## src/rtl/io_ctrl_hub.sv

```systemverilog
// IO pad control hub: Wishbone register file, per-pad output source muxing,
// input synchronisation with sticky rising-edge capture and a level interrupt.
module io_ctrl_hub #(
    parameter int NUM_PADS    = 38,
    parameter int NUM_SRC     = 4,
    parameter int SYNC_STAGES = 2
) (
    input  logic                         clk,
    input  logic                         rst_n,
    input  logic                         wbs_cyc_i,
    input  logic                         wbs_stb_i,
    input  logic                         wbs_we_i,
    input  logic [3:0]                   wbs_sel_i,
    input  logic [7:0]                   wbs_adr_i,
    input  logic [31:0]                  wbs_dat_i,
    output logic                         wbs_ack_o,
    output logic [31:0]                  wbs_dat_o,
    input  logic [NUM_PADS-1:0]          io_in,
    output logic [NUM_PADS-1:0]          io_out,
    output logic [NUM_PADS-1:0]          io_oeb,
    input  logic [(NUM_SRC-1)*NUM_PADS-1:0] func_out,
    output logic [NUM_PADS-1:0]          io_in_sync,
    output logic                         irq
);

    localparam logic [63:0] PAD_MASK = (NUM_PADS >= 64) ? {64{1'b1}}
                                                         : ((64'd1 << NUM_PADS) - 64'd1);

    function automatic logic [255:0] sel_mask_f();
        logic [255:0] m;
        m = '0;
        for (int p = 0; p < 64; p++)
            if (p < NUM_PADS) m[4*p +: 4] = 4'hF;
        return m;
    endfunction

    localparam logic [255:0] SEL_MASK = sel_mask_f();

    logic                en_q;
    logic [63:0]         gpio_q, oeb_q, edge_q, mask_q;
    logic [255:0]        sel_q;
    logic [NUM_PADS-1:0] sync_q [SYNC_STAGES];
    logic [NUM_PADS-1:0] sync_prev;
    logic [SYNC_STAGES:0] valid_q;
    logic                ack_q, irq_q;
    logic                wr_en;
    logic [31:0]         rd_word, wr_val, wmask;
    logic [63:0]         in_w, rise_w, edge_clr;

    // The bus master must keep cyc/stb up through the ack cycle, otherwise the access is dropped.
    assign wbs_ack_o = ack_q & wbs_cyc_i & wbs_stb_i;
    assign wr_en     = wbs_ack_o & wbs_we_i;
    assign wbs_dat_o = wbs_ack_o ? rd_word : 32'd0;
    assign wmask     = {{8{wbs_sel_i[3]}}, {8{wbs_sel_i[2]}}, {8{wbs_sel_i[1]}}, {8{wbs_sel_i[0]}}};
    assign wr_val    = (rd_word & ~wmask) | (wbs_dat_i & wmask);

    assign io_in_sync = sync_q[SYNC_STAGES-1];
    assign in_w       = 64'(io_in_sync);
    // Edges are only trusted once sync_prev holds a genuinely sampled value.
    assign rise_w     = 64'(io_in_sync & ~sync_prev) & {64{valid_q[SYNC_STAGES]}};
    assign io_oeb     = en_q ? oeb_q[NUM_PADS-1:0] : {NUM_PADS{1'b1}};
    assign irq        = irq_q;

    always_comb begin
        rd_word = 32'd0;
        case (wbs_adr_i)
            8'h00: rd_word = {31'd0, en_q};
            8'h04: rd_word = gpio_q[31:0];
            8'h08: rd_word = gpio_q[63:32];
            8'h0C: rd_word = oeb_q[31:0];
            8'h10: rd_word = oeb_q[63:32];
            8'h14: rd_word = in_w[31:0];
            8'h18: rd_word = in_w[63:32];
            8'h1C: rd_word = edge_q[31:0];
            8'h20: rd_word = edge_q[63:32];
            8'h24: rd_word = mask_q[31:0];
            8'h28: rd_word = mask_q[63:32];
            8'h40, 8'h44, 8'h48, 8'h4C, 8'h50, 8'h54, 8'h58, 8'h5C:
                rd_word = sel_q[{wbs_adr_i[4:2], 5'd0} +: 32];
            default: rd_word = 32'd0;
        endcase
    end

    always_comb begin
        edge_clr = 64'd0;
        if (wr_en && wbs_adr_i == 8'h1C) edge_clr[31:0]  = wbs_dat_i & wmask;
        if (wr_en && wbs_adr_i == 8'h20) edge_clr[63:32] = wbs_dat_i & wmask;
    end

    always_comb begin
        io_out = '0;
        for (int p = 0; p < NUM_PADS; p++) begin
            if (sel_q[4*p +: 4] == 4'd0) io_out[p] = gpio_q[p];
            for (int k = 1; k < NUM_SRC; k++)
                if (sel_q[4*p +: 4] == 4'(k)) io_out[p] = func_out[(k-1)*NUM_PADS + p];
        end
    end

    always_ff @(posedge clk or negedge rst_n) begin
        if (!rst_n) begin
            for (int i = 0; i < SYNC_STAGES; i++) sync_q[i] <= '0;
            sync_prev <= '0;
            valid_q   <= '0;
        end else begin
            sync_q[0] <= io_in;
            for (int i = 1; i < SYNC_STAGES; i++) sync_q[i] <= sync_q[i-1];
            sync_prev <= io_in_sync;
            valid_q   <= {valid_q[SYNC_STAGES-1:0], 1'b1};
        end
    end

    // A rising edge in the same cycle as its W1C clear keeps the flag set.
    always_ff @(posedge clk or negedge rst_n) begin
        if (!rst_n) begin
            ack_q  <= 1'b0;
            irq_q  <= 1'b0;
            en_q   <= 1'b0;
            gpio_q <= '0;
            oeb_q  <= PAD_MASK;
            edge_q <= '0;
            mask_q <= '0;
            sel_q  <= '0;
        end else begin
            ack_q  <= wbs_cyc_i & wbs_stb_i & ~ack_q;
            irq_q  <= en_q & (|(edge_q & mask_q));
            edge_q <= ((edge_q & ~edge_clr) | rise_w) & PAD_MASK;
            if (wr_en) begin
                case (wbs_adr_i)
                    8'h00: en_q           <= wr_val[0];
                    8'h04: gpio_q[31:0]   <= wr_val & PAD_MASK[31:0];
                    8'h08: gpio_q[63:32]  <= wr_val & PAD_MASK[63:32];
                    8'h0C: oeb_q[31:0]    <= wr_val & PAD_MASK[31:0];
                    8'h10: oeb_q[63:32]   <= wr_val & PAD_MASK[63:32];
                    8'h24: mask_q[31:0]   <= wr_val & PAD_MASK[31:0];
                    8'h28: mask_q[63:32]  <= wr_val & PAD_MASK[63:32];
                    8'h40, 8'h44, 8'h48, 8'h4C, 8'h50, 8'h54, 8'h58, 8'h5C:
                        sel_q[{wbs_adr_i[4:2], 5'd0} +: 32] <=
                            wr_val & SEL_MASK[{wbs_adr_i[4:2], 5'd0} +: 32];
                    default: ;
                endcase
            end
        end
    end

endmodule

```

## config.mk

```make
export PLATFORM = asap7
export DESIGN_NAME = io_ctrl_hub
export DESIGN_NICKNAME = d
export VERILOG_FILES = /design/src/rtl/io_ctrl_hub.sv
export SDC_FILE = /design/constraint.sdc
export NUM_CORES = 1
export LEC_CHECK = 0
export BUFFER_PORTS_ARGS = -buffer_cell BUFx2_ASAP7_75t_R
export CAP_MARGIN = 20
export CORE_MARGIN = 1
export CORE_UTILIZATION = 45
export CORNER = BC
export DETAILED_ROUTE_END_ITERATION = 12
export PLACE_DENSITY = 0.66
export SLEW_MARGIN = 40
export SYNTH_ARGS = -nofsm -noshare
export SYNTH_HDL_FRONTEND = slang
export SYNTH_SLANG_ARGS = --single-unit
```

## constraint.sdc

```tcl
# times in ps, capacitances in fF
create_clock -name clk -period 420 [get_ports clk]
set_clock_uncertainty 20 [all_clocks]
set_input_delay 84 -clock clk [delete_from_list [all_inputs] [get_ports clk]]
set_output_delay 84 -clock clk [all_outputs]
set_load 1 [all_outputs]
```

Word level (Yosys, flattened, before mapping). Index checks and enable logic that the tools add are counted.

Bits in registers: 528. Input port bits: 201. Output and inout bits: 148. Word-level logic and storage cells: 380.

Add/sub/neg operators: 1. Equal/unequal tests: 132. Shift-type cells: 4. Multiplexer cells: 158. Bitwise logic cells: 19. Reduce and logical (&&, ||, !) cells: 51.

Operators with widths (count): one-hot mux 32 bit (12 select lines) (1); equality test 4 x 2 -> 1 bit (second input constant) (76); bitwise mux 256 bit (1); variable shift 32 x 10 -> 256 bit (first input constant) (1); variable part select 256 x 9 -> 32 bit (1); variable part select 256 x 9 -> 32 bit (first input constant) (1); variable part select 32 x 10 -> 256 bit (1); AND 38 bit (4); equality test 4 x 1 -> 1 bit (second input constant) (38); logical NOT 4 bit (38); two-way mux 1 bit (152); AND 32 bit (3); inverter 38 bit (2); equality test 8 x 7 -> 1 bit (second input constant) (8); two-way mux 32 bit (2); OR reduction 64 bit (1); two-way mux 38 bit (1); OR 38 bit (1); equality test 8 x 5 -> 1 bit (second input constant) (4); inverter 32 bit (1); OR 32 bit (1); equality test 8 x 6 -> 1 bit (second input constant) (3); equality test 8 x 4 -> 1 bit (second input constant) (2); AND reduction 2 bit (8); other kinds (8) (14).

Logic depth before layout (Yosys ltp). Gate-level depths: netlist (run 1).

Word-level depth: 8. Depth in mapped cells: 10. Mapped depth without buffers: 7.

Worst setup path before layout (run 1). Ideal clock, no wire load.

Path type: in2out. From: input wbs_adr_i[0]. To: output wbs_dat_o[18]. Data arrival time: 248.4 ps. Data required time: 316.0 ps. Setup slack: 67.6 ps. Cell stages on the path: 8. Path buffers: 2. Cell sequence: OR2x2 > BUFx6f > OR3x1 > BUFx6f > OA33x2 > OA211x2 > OA211x2 > NOR2x1.

Cells in the longest elaborated chain, start to end: 4. Elaborated cells on any way between the ends: 22. Those cells by class: eq/ne: 18; mux: 2; reduce/logical: 2.

RTL lines: start: declaration (RTL line 14) `input logic [7:0] wbs_adr_i,`; equality test 8 x 7 -> 1 bit (RTL line 66) `case (wbs_adr_i)`; OR reduction 8 bit (RTL line 66); one-hot mux 32 bit (12 select lines) (*) (RTL line 66); two-way mux 32 bit (*) (RTL line 53) `assign wbs_dat_o = wbs_ack_o ? rd_word : 32'd0;`; end: declaration (RTL line 17) `output logic [31:0] wbs_dat_o,`.

Mark *: on every way between the ends. The rest lies on a longest branch, timed or not.

Worst setup path in the final report (run 1).
From: input wbs_adr_i[2]. To: output wbs_dat_o[31].

Cells in the longest elaborated chain, start to end: 4. Elaborated cells on any way between the ends: 23. Those cells by class: eq/ne: 18; shift: 1; mux: 2; reduce/logical: 2.

RTL lines (RTL line): branches (longest 2 deep; another with variable part select 256 x 9 -> 32 bit); one-hot mux 32 bit (12 select lines) (*) (66); two-way mux 32 bit (*) (53).

Every way passes the cells marked *.

==> impl_metrics.csv, run 1 <==
group,metric,value,unit
synth,synthesis.area_per_instance,0.140,um2
synth,synth_xor_area_share,0,%
finish,area.sequential,161,um2
cts,worstSkewPairLatency,77,ps
synth,ys_types,46,
grt,vias_in_the_first_global_route,23400,
finish,nNetsFinal,3362,
synth,synth-main-ff-cell,"DFFASRHQNx1_ASAP7_75t_R",
place,gp_congestion,0.658,
floorplan,floorplan.die.height,29.3,um
floorplan,count_of_standard_cell_rows,100,
finish,multi_input_comb_area,147,um2
detailed_routing,dr_total_vias,27400,
synth,post_synthesis_adder_cell_area_fraction,0,%
synth,cell_taking_the_most_area_after_synthesis,"DFFASRHQNx1_ASAP7_75t_R",
power,power.internal,1850,uW
sta,slew_violations,0,
critical_path,crit_required,316,ps
detailed_routing,m4_routed_wirelength,1750,um
power,power_frac_seq,44.8,%
synth,synth-async-reset-ratio,100,%
finish,postLayoutCoreUtil,53.5,%
power,comb_power_share,13.6,%
sta,fmax,2440,MHz
detailed_routing,drt_wl_total,10500,um
cts,clock-root-buffer,"BUFx8_ASAP7_75t_R",
grt,gr-total-overflow,0,
floorplan,floorplan.initialDensity,45.6,%
synth,yosysWarningCount,1,
finish,n_fill_cell,3980,
sta,final-hold-violation-count,0,
finish,finalInstanceArea,394,um2
synth,synth_top_cells_by_area,"DFFASRHQNx1_ASAP7_75t_R 48%, AO21x1_ASAP7_75t_R 8.2%, AND2x2_ASAP7_75t_R 5.0%",
power,worst_ir_drop_vdd,4.05,mV
finish,layout-drive-gt1-share,32.9,%
sta,setup-violations-final,0,
synth,synth_compound_area_share,23.7,%
power,power_density,6770,nW/um2
critical_path,cpPeakStageDelay,47,ps
cts,cts_tree,"built",
critical_path,critical_path_peak_fanout,32,
synth,synth_top_area_share,47.9,%
finish,diodes,0,
detailed_routing,wl_m3,4800,um
job,max_cap_viol_count,0,
critical_path,worstSetupEndpointType,"output port",
critical_path,critical_path_arrival,306,ps
detailed_routing,detail_route.first_pass.iterations,6,
detailed_routing,drt-initial-drc-count,778,
grt,grt_pass1_wl,14900,um
place,dpl_worst_slack,26.6,ps
power,leakagePower,0.226,uW
place,post_dp_cell_area,379,um2
critical_path,cp_slowest_cell,"OA211x2_ASAP7_75t_R",
cts,cts_max_path_buffers,3,
sta,hold_slack,2.32,ps
sta,post-route-min-period,410,ps
synth,synthesis.instances,2402,
power,clockPowerShare,41.6,%
floorplan,die_w,29.3,um
sta,finalWorstSetupSlack,9.84,ps
floorplan,design.portCount,349,
power,power_switching_share,30.6,%
critical_path,timing.critical_path.from_type,"input pin",
detailed_routing,postRouteAntennaNets,0,
cts,number_of_cts_inserted_buffers,22,
worst_hold_path,timing.hold.worst.class,"input pin to async pin",
sta,worst_slew_pin_slew,166,ps
floorplan,core_region_area,736,um2
critical_path,worst-setup-path-type,"input pin to output port",
synth,synth_seq_area_share,47.9,%
cts,cts_post_setup_buffers_inserted,0,
sta,fin_crit_sh,97.7,%
cts,ctsHtreeMaxLevel,1,
grt,grt_start_max_net_pins,87,
place,io_buffer_count,348,
finish,area_growth_syn_to_layout,17.3,%
critical_path,category_of_cells_accounting_for_the_largest_share_of_critical_path_delay,"buffers and inverters",
synth,postSynthRegisterBits,424,
critical_path,critical_path.n_buffers_inverters,4,
synth,main_combinational_cell_family_by_area_after_synthesis,"compound AO/OA/AOI/OAI gates",
detailed_routing,drc_errors,0,
outcome,run_status,"completed",
cts,clock_pin_slew_on_the_worst_setup_and_hold_paths,15,ps
critical_path,crit_chain,"BUFx2, INVx2, BUFx6f, OA211x2, OA21x2, OR4x1, AND2x2, BUFx2",
grt,grt.total_usage,14.2,%
place,place.detailed.hpwl,8200,um
detailed_routing,avgRoutedWirePerCell,3.07,um
synth,post_synthesis_cell_area,336,um2
critical_path,critical-path-top-cell-by-count,"BUFx2_ASAP7_75t_R",
sta,grt_setup_unrepaired,"no",
floorplan,die_area,859,um2
sta,setup_total_negative_slack,0,ps
sta,slew_headroom,48.0,%
detailed_routing,drt-vias-per-instance,7.99,
power,total_switching_power,815,uW
cts,clkSinkCount,424,
synth,synth-simple-area-share,20.0,%
detailed_routing,wl_m2,3540,um
-- placed cells by master, fill, tap and decap left out, types with 5 or more instances in the layout --
cell and n:
AND2x2_ASAP7_75t_R 192, AND3x1_ASAP7_75t_R 25, AND4x1_ASAP7_75t_R 13, AO21x1_ASAP7_75t_R 314, AO21x2_ASAP7_75t_R 8, AO221x1_ASAP7_75t_R 6, AO32x1_ASAP7_75t_R 61, AO33x2_ASAP7_75t_R 5
AOI21x1_ASAP7_75t_R 31, BUFx16f_ASAP7_75t_R 20, BUFx2_ASAP7_75t_R 425, BUFx3_ASAP7_75t_R 55, BUFx6f_ASAP7_75t_R 16, BUFx8_ASAP7_75t_R 5, DFFASRHQNx1_ASAP7_75t_R 424, INVx1_ASAP7_75t_R 297
INVx5_ASAP7_75t_R 7, NAND2x1_ASAP7_75t_R 186, NOR2x1_ASAP7_75t_R 159, OA211x2_ASAP7_75t_R 111, OA21x2_ASAP7_75t_R 120, OA22x2_ASAP7_75t_R 10, OA31x2_ASAP7_75t_R 5, OAI21x1_ASAP7_75t_R 34
OAI22x1_ASAP7_75t_R 24, OR2x2_ASAP7_75t_R 32, OR3x1_ASAP7_75t_R 43, OR4x1_ASAP7_75t_R 61, OR5x1_ASAP7_75t_R 12, TIEHIx1_ASAP7_75t_R 425
-- worst paths after layout --
kind	to	slack, ps	from	cells past startpoint
worst min-delay path	sync_q[38]$_DFF_PN0_	2	rst_n	2
worst min register to register	io_in_sync[29]$_DFF_PN0_	5	sync_q[67]$_DFF_PN0_	1
min in group clk	edge_q[28]$_DFF_PN0_	3	wbs_dat_i[28]	3
max in group asynchronous	sel_q[123]$_DFFE_PN0P_	229	rst_n	3
worst max register to register	sel_q[50]$_DFFE_PN0P_	119	ack_q$_DFF_PN0_	6
worst max-delay path	wbs_dat_o[31]	10	wbs_adr_i[2]	8
-- power by group through the flow --
stage / Combinational (uW) / Clock (uW) / Sequential (uW)
final: 362 / 1110 / 1200
after global routing: 375 / 1150 / 1190
after CTS: 354 / 1110 / 1200
after detailed placement: 337 / 0 / 1230
after global placement: 336 / 0 / 1230
after floorplan: 219 / 0 / 1220
-- per-layer routing --
layer	track usage (%)	share of wire (%)	up-vias
M1	-	-	9181
M5	3.59	4.2	10
M6	0.0928	0.11	2
M2	34.0	34	15000
M3	26.9	46	2848
M4	5.64	17	336
M7	0.0388	0.019	-
-- what timing repair did --
item / CTS / global route
hold buffers: 79 / 0
endpoints found under the hold margin: 42 / 0
resized for setup: 0 / 0
-- cells by family after synthesis --
| kind of cell | after synthesis |
|---|---|
| AOI/OAI and AO/OA | 751 |
| buffers and inverters | 487 |
| DFF | 424 |
| other | 1 |
| and+or+nand+nor | 739 |
-- synthesized netlist by cell type, types with 2 or more instances --
cell type / n
NOR2x1_ASAP7_75t_R: 159
OAI22x1_ASAP7_75t_R: 24
AO22x1_ASAP7_75t_R: 4
OA211x2_ASAP7_75t_R: 111
OR4x1_ASAP7_75t_R: 61
AND4x1_ASAP7_75t_R: 13
NAND2x1_ASAP7_75t_R: 186
AND2x2_ASAP7_75t_R: 192
AO22x2_ASAP7_75t_R: 2
OA22x2_ASAP7_75t_R: 10
OR5x1_ASAP7_75t_R: 12
AO33x2_ASAP7_75t_R: 5
BUFx6f_ASAP7_75t_R: 13
NOR3x1_ASAP7_75t_R: 2
OA33x2_ASAP7_75t_R: 4
OAI21x1_ASAP7_75t_R: 34
BUFx2_ASAP7_75t_R: 136
NAND2x2_ASAP7_75t_R: 2
AND3x1_ASAP7_75t_R: 27
AO21x2_ASAP7_75t_R: 8
INVx2_ASAP7_75t_R: 2
AOI22x1_ASAP7_75t_R: 4
AND5x1_ASAP7_75t_R: 4
BUFx4f_ASAP7_75t_R: 6
OA31x2_ASAP7_75t_R: 5
AO221x1_ASAP7_75t_R: 6
OR2x2_ASAP7_75t_R: 32
AO32x1_ASAP7_75t_R: 61
AO211x2_ASAP7_75t_R: 3
OR3x1_ASAP7_75t_R: 43
BUFx3_ASAP7_75t_R: 32
AO21x1_ASAP7_75t_R: 314
OA21x2_ASAP7_75t_R: 120
INVx1_ASAP7_75t_R: 297
AOI211x1_ASAP7_75t_R: 2
AND2x4_ASAP7_75t_R: 3
AOI21x1_ASAP7_75t_R: 31
DFFASRHQNx1_ASAP7_75t_R: 424
-- per-stage QoR --
stage	cells	power [uW]
6_report	3428	2670
5_1_grt	3428	2720
4_1_cts	3426	2660
3_5_place_dp	3307	1560
3_3_place_gp	3307	1560
2_1_floorplan	2826	1440
-- flip-flops by register name, summed over array words and instances (netlist names) --
register and count:
sel_q 152, irq 1, sync_prev 38, valid_q 3, edge_q 38, mask_q 38, en_q 1, sync_q 38
oeb_q 38, gpio_q 38, io_in_sync 38, ack_q 1
-- cell type report --
type	count	share of cell area, %
clock inverters	14	0.385
repair buffers	498	9.75
inverters	300	3.35
flip-flops and latches	424	40.8
clock buffers	26	1.92
well taps	251	1.86
tie cells	425	4.72
multi-input cells	1490	37.2
No activity file was read; power rests on OpenSTA's default activity.
==> run 2, diff against run 1 <==
Settings changed: CELL_PAD_IN_SITES_DETAIL_PLACEMENT set to 1, CELL_PAD_IN_SITES_GLOBAL_PLACEMENT set to 2, CORE_UTILIZATION 45 to 42, PLACE_DENSITY 0.66 to unset, PLACE_DENSITY_LB_ADDON set to 0.1, RECOVER_POWER set to 50.
Clock period 420 ps to 480 ps, I/O delays scaled along.
==> impl_metrics.csv, run 2 (synthesis gave the netlist of run 1 again) <==
group,metric,value,unit
outcome,run_status,"completed",
cts,ctsHtreeMaxLevel,1,
floorplan,die_area,917,um2
finish,regMostFlops,"sel_q",
critical_path,crit_required,364,ps
critical_path,worst-setup-path-type,"input pin to output port",
floorplan,floorplan.die.height,30.3,um
worst_hold_path,timing.hold.worst.class,"register to register",
sta,fin_crit_sh,93.0,%
sta,setup_total_negative_slack,0,ps
sta,post-route-min-period,447,ps
finish,layout-drive-gt1-share,31.5,%
sta,grt_setup_unrepaired,"no",
finish,postLayoutCoreUtil,49.1,%
sta,final-hold-violation-count,0,
cts,clock_pin_slew_on_the_worst_setup_and_hold_paths,14,ps
cts,post_cts.resized_instances,0,
cts,cts_tree,"built",
cts,number_of_cts_inserted_buffers,23,
cts,worstSkewPairLatency,75,ps
detailed_routing,wl_m2,4310,um
place,post_dp_cell_area,377,um2
grt,grt_start_max_net_pins,92,
finish,final_common_cell,"TIEHIx1_ASAP7_75t_R",
critical_path,timing.critical_path.from_type,"input pin",
finish,finalInstanceArea,389,um2
power,total_power,2350,uW
job,max_cap_viol_count,0,
finish,diodes,0,
cts,clkSinkCount,424,
floorplan,floorplan.initialDensity,42.3,%
detailed_routing,drt-vias-per-instance,8.04,
detailed_routing,drt-initial-drc-count,751,
cts,clock-root-buffer,"BUFx8_ASAP7_75t_R",
finish,mostFrequentLayoutCells,"425 x TIEHIx1_ASAP7_75t_R, 424 x DFFASRHQNx1_ASAP7_75t_R, 396 x BUFx2_ASAP7_75t_R",
place,io_buffer_count,348,
floorplan,core_region_area,793,um2
sta,fmax,2240,MHz
detailed_routing,drc_errors,0,
power,leakagePower,0.222,uW
sta,slew_violations,0,
cts,cts_max_path_buffers,3,
critical_path,critical_path_arrival,331,ps
finish,n_fill_cell,5446,
floorplan,die_w,30.3,um
grt,grt.total_usage,14.4,%
detailed_routing,postRouteAntennaNets,0,
detailed_routing,detail_route.first_pass.iterations,6,
critical_path,worstSetupEndpointType,"output port",
grt,vias_in_the_first_global_route,23600,
detailed_routing,m4_routed_wirelength,1480,um
sta,setup-violations-final,0,
sta,worst_slew_pin_slew,283,ps
finish,area.sequential,161,um2
power,worst_ir_drop_vdd,3.19,mV
sta,slew_headroom,11.7,%
floorplan,count_of_standard_cell_rows,104,
finish,area_growth_syn_to_layout,15.9,%
finish,multi_input_comb_area,147,um2
grt,gr-total-overflow,0,
grt,grt_pass1_wl,15900,um
detailed_routing,wl_m3,5190,um
finish,max_reg_flops,152,
detailed_routing,avgRoutedWirePerCell,3.36,um
critical_path,critical_path_peak_fanout,34,
finish,nNetsFinal,3300,
floorplan,design.portCount,349,
power,power_density,6040,nW/um2
place,place.detailed.hpwl,8730,um
place,gp_congestion,0.639,
detailed_routing,drt_wl_total,11300,um
detailed_routing,dr_total_vias,27100,
## run 2: cell types whose count changed in the layout (fill, tap and decap cells not counted), sizes merged
cell	change
BUF	-59
INV	-5
## run 2: critical path, stage by stage
cell and delay [ps]:
BUFx4_ASAP7_75t_R 25, BUFx6f_ASAP7_75t_R 27, BUFx6f_ASAP7_75t_R 24, OA211x2_ASAP7_75t_R 39, OA21x2_ASAP7_75t_R 19, OR4x1_ASAP7_75t_R 28
AND2x2_ASAP7_75t_R 15, BUFx2_ASAP7_75t_R 14
## run 2: power by group
part | internal (uW) | switching [uW]
sequential | 1030 | 14.6
clock | 507 | 490
combinational | 110 | 197
## run 2: per-stage QoR
stage,worst slack [ps],hold WS (ps),std cells
after CTS,50.8,3.62,3371
after detailed placement,51.4,11.2,3294
after global placement,53.2,10.9,3292
after global routing,41.2,4.90,3374
final,33.4,8.26,3374
after floorplan,104,10.8,2826
## run 2: cell type report
type	instances	area share, %
sequential	424	41.3
multi-input combinational	1490	37.6
timing repair buffer	435	8.52
tie	425	4.78
inverter	300	3.39
clock buffer	30	2.16
tap	261	1.96
clock inverter	9	0.258
## run 2: routing by layer
layer | vias up | global-route usage [%] | part of all wire [%]
M1 | 9055 | - | -
M2 | 15600 | 35.9 | 38
M3 | 2220 | 27.3 | 46
M4 | 276 | 4.75 | 13
M5 | 0 | 2.79 | 3.0
M6 | 0 | 0 | 0
M7 | - | 0 | 0
## run 2: path summary, 6_finish.rpt
path	from	endpoint	slack [ps]	depth (start not counted)
min in group asynchronous	rst_n	sync_q[40]$_DFF_PN0_	26	2
max in group asynchronous	rst_n	oeb_q[18]$_DFFE_PN1P_	107	4
worst max-delay path	wbs_adr_i[3]	wbs_dat_o[25]	33	8
worst min register to register	sync_q[48]$_DFF_PN0_	io_in_sync[10]$_DFF_PN0_	8	1
worst min-delay path	sync_q[48]$_DFF_PN0_	io_in_sync[10]$_DFF_PN0_	8	1
worst max register to register	ack_q$_DFF_PN0_	mask_q[26]$_DFFE_PN0P_	117	7
## run 2: repair_timing
action	CTS	global route
setup buffers	0	0
hold buffers	38	1
endpoints found under the hold margin	38	11
==> run 3, diff against run 2 <==
Settings changed: ABC_AREA set to 1.
==> impl_metrics.csv, run 3 <==
group,metric,value,unit
grt,grt_start_max_net_pins,87,
synth,synth_top_area_share,45.8,%
floorplan,core_region_area,825,um2
floorplan,die_w,30.9,um
cts,cts_post_setup_buffers_inserted,0,
synth,synth_seq_area_share,45.8,%
finish,layout-drive-gt1-share,21.9,%
grt,grt.total_usage,13.3,%
synth,synthesis.area_per_instance,0.139,um2
cts,clkSinkCount,424,
grt,gr-total-overflow,0,
critical_path,crit_required,364,ps
grt,grt_pass1_wl,15400,um
grt,vias_in_the_first_global_route,23900,
floorplan,floorplan.initialDensity,42.5,%
finish,diodes,0,
synth,synth_top_cells_by_area,"DFFASRHQNx1_ASAP7_75t_R 46%, AOI21x1_ASAP7_75t_R 10%, NOR2x1_ASAP7_75t_R 9.4%",
sta,slew_headroom,24.4,%
floorplan,die_area,955,um2
synth,yosys-top-cells-count,"424 x DFFASRHQNx1_ASAP7_75t_R, 400 x INVx1_ASAP7_75t_R, 379 x NOR2x1_ASAP7_75t_R",
detailed_routing,drc_errors,0,
detailed_routing,wl_m2,4280,um
worst_hold_path,timing.hold.worst.class,"register to register",
detailed_routing,avgRoutedWirePerCell,3.04,um
job,max_cap_viol_count,0,
sta,setup_total_negative_slack,0,ps
place,place.detailed.hpwl,8580,um
detailed_routing,top_layer_used,"M5",
cts,clock_pin_slew_on_the_worst_setup_and_hold_paths,15,ps
detailed_routing,wl_m3,5140,um
power,leakagePower,0.213,uW
synth,synth-main-ff-cell,"DFFASRHQNx1_ASAP7_75t_R",
detailed_routing,detail_route.first_pass.iterations,4,
sta,worst_slew_pin_slew,242,ps
sta,final-hold-violation-count,0,
floorplan,count_of_standard_cell_rows,106,
cts,ctsHtreeMaxLevel,1,
critical_path,critical_path_arrival,362,ps
sta,slew_violations,0,
critical_path,timing.critical_path.from_type,"input pin",
power,worst_ir_drop_vdd,3.20,mV
sta,finalWorstSetupSlack,2.20,ps
finish,max_reg_flops,152,
sta,fin_crit_sh,99.5,%
finish,nNetsFinal,3478,
critical_path,critical_path_peak_fanout,31,
place,dpl_worst_slack,18.5,ps
finish,area_growth_syn_to_layout,17.1,%
floorplan,floorplan.die.height,30.9,um
synth,cell_taking_the_most_area_after_synthesis,"DFFASRHQNx1_ASAP7_75t_R",
power,power_density,5450,nW/um2
synth,postSynthRegisterBits,424,
sta,post-route-min-period,478,ps
synth,synth_most_common_cell,"DFFASRHQNx1_ASAP7_75t_R",
cts,cts_tree,"built",
sta,setup-violations-final,0,
detailed_routing,drt_wl_total,10800,um
synth,synth-async-reset-ratio,100,%
cts,worstSkewPairLatency,78,ps
synth,yosysWarningCount,1,
synth,synthesis.instances,2521,
place,gp_congestion,0.615,
sta,fmax,2090,MHz
finish,regMostFlops,"sel_q",
finish,final_common_cell,"TIEHIx1_ASAP7_75t_R",
detailed_routing,drt-initial-drc-count,514,
cts,cts_max_path_buffers,3,
floorplan,design.portCount,349,
synth,post_synthesis_cell_area,351,um2
sta,grt_setup_unrepaired,"no",
place,io_buffer_count,348,
detailed_routing,drt-vias-per-instance,7.46,
critical_path,worst-setup-path-type,"input pin to output port",
detailed_routing,dr_total_vias,26600,
cts,clock-root-buffer,"BUFx8_ASAP7_75t_R",
synth,ys_types,34,
detailed_routing,m4_routed_wirelength,1180,um
cts,number_of_cts_inserted_buffers,24,
sta,hold_slack,5.55,ps
detailed_routing,postRouteAntennaNets,0,
finish,mostFrequentLayoutCells,"425 x TIEHIx1_ASAP7_75t_R, 424 x DFFASRHQNx1_ASAP7_75t_R, 410 x BUFx2_ASAP7_75t_R",
critical_path,worstSetupEndpointType,"output port",
outcome,run_status,"completed",
==> run 3: path summary, 6_finish.rpt <==
check	start	endpoint	slack (ps)	cells after the start
setup reg to reg	ack_q$_DFF_PN0_	oeb_q[1]$_DFFE_PN1P_	149	8
hold / removal	sync_q[66]$_DFF_PN0_	io_in_sync[28]$_DFF_PN0_	6	1
max in group asynchronous	rst_n	oeb_q[5]$_DFFE_PN1P_	107	4
min in group asynchronous	rst_n	sync_q[68]$_DFF_PN0_	21	2
setup / recovery	wbs_adr_i[2]	wbs_dat_o[15]	2	12
hold reg to reg	sync_q[66]$_DFF_PN0_	io_in_sync[28]$_DFF_PN0_	6	1
==> run 3: where the power goes <==
part	total (uW)	switching, uW	internal, uW	leakage, uW
sequential	928	11.9	916	0.0469
combinational	277	191	86.4	0.156
clock	1030	503	530	0.00952
==> run 3: per-layer routing <==
metal | track usage (%) | vias up
M7 | 0 | -
M6 | 0 | 0
M2 | 33.8 | 15400
M1 | - | 9123
M3 | 26.2 | 1801
M5 | 1.77 | 0
M4 | 3.48 | 216
==> run 3: stage by stage <==
stage	utilization, %	area (um2)	total power, uW	cells
3_3_place_gp	48.1	397	1210	3460
5_1_grt	49.8	411	2300	3561
4_1_cts	49.8	411	2250	3559
6_report	49.8	411	2240	3561
3_5_place_dp	48.2	398	1220	3467
2_1_floorplan	-	370	1110	2945
==> run 3: layout make-up <==
class,instances,area (um2)
fillers,5651,414
flip-flops and latches,424,161
multi-input cells,1534,160
repair buffers,464,35.9
tie cells,425,18.6
inverters,404,17.8
clock buffers,33,8.79
well taps,266,7.76
clock inverters,11,1.28
==> run 3: timing repair <==
item | CTS | global route
endpoints found under the hold margin | 38 | 23
hold buffers | 48 | 1
resized for setup | 0 | 0
endpoints found under the setup margin | 0 | 0
==> run 3: critical path: stages <==
cell	delay [ps]
BUFx2_ASAP7_75t_R	15
BUFx3_ASAP7_75t_R	29
NOR2x1_ASAP7_75t_R	28
BUFx6f_ASAP7_75t_R	24
INVx1_ASAP7_75t_R	39
NOR2x1_ASAP7_75t_R	14
NOR2x1_ASAP7_75t_R	11
AOI21x1_ASAP7_75t_R	10
OAI21x1_ASAP7_75t_R	15
NAND3x1_ASAP7_75t_R	15
AND2x2_ASAP7_75t_R	20
BUFx2_ASAP7_75t_R	14
==> run 3: logic make-up (layout without fill, tap and decap cells) <==
family / count (synthesis) / count (layout) / share of synthesized area, %
other: 1 / 425 / 0.0125
flip-flops: 424 / 424 / 45.8
AO/OA/AOI/OAI: 669 / 669 / 21.8
AND/OR/NAND/NOR: 865 / 865 / 23.8
buffers and inverters: 562 / 912 / 8.60
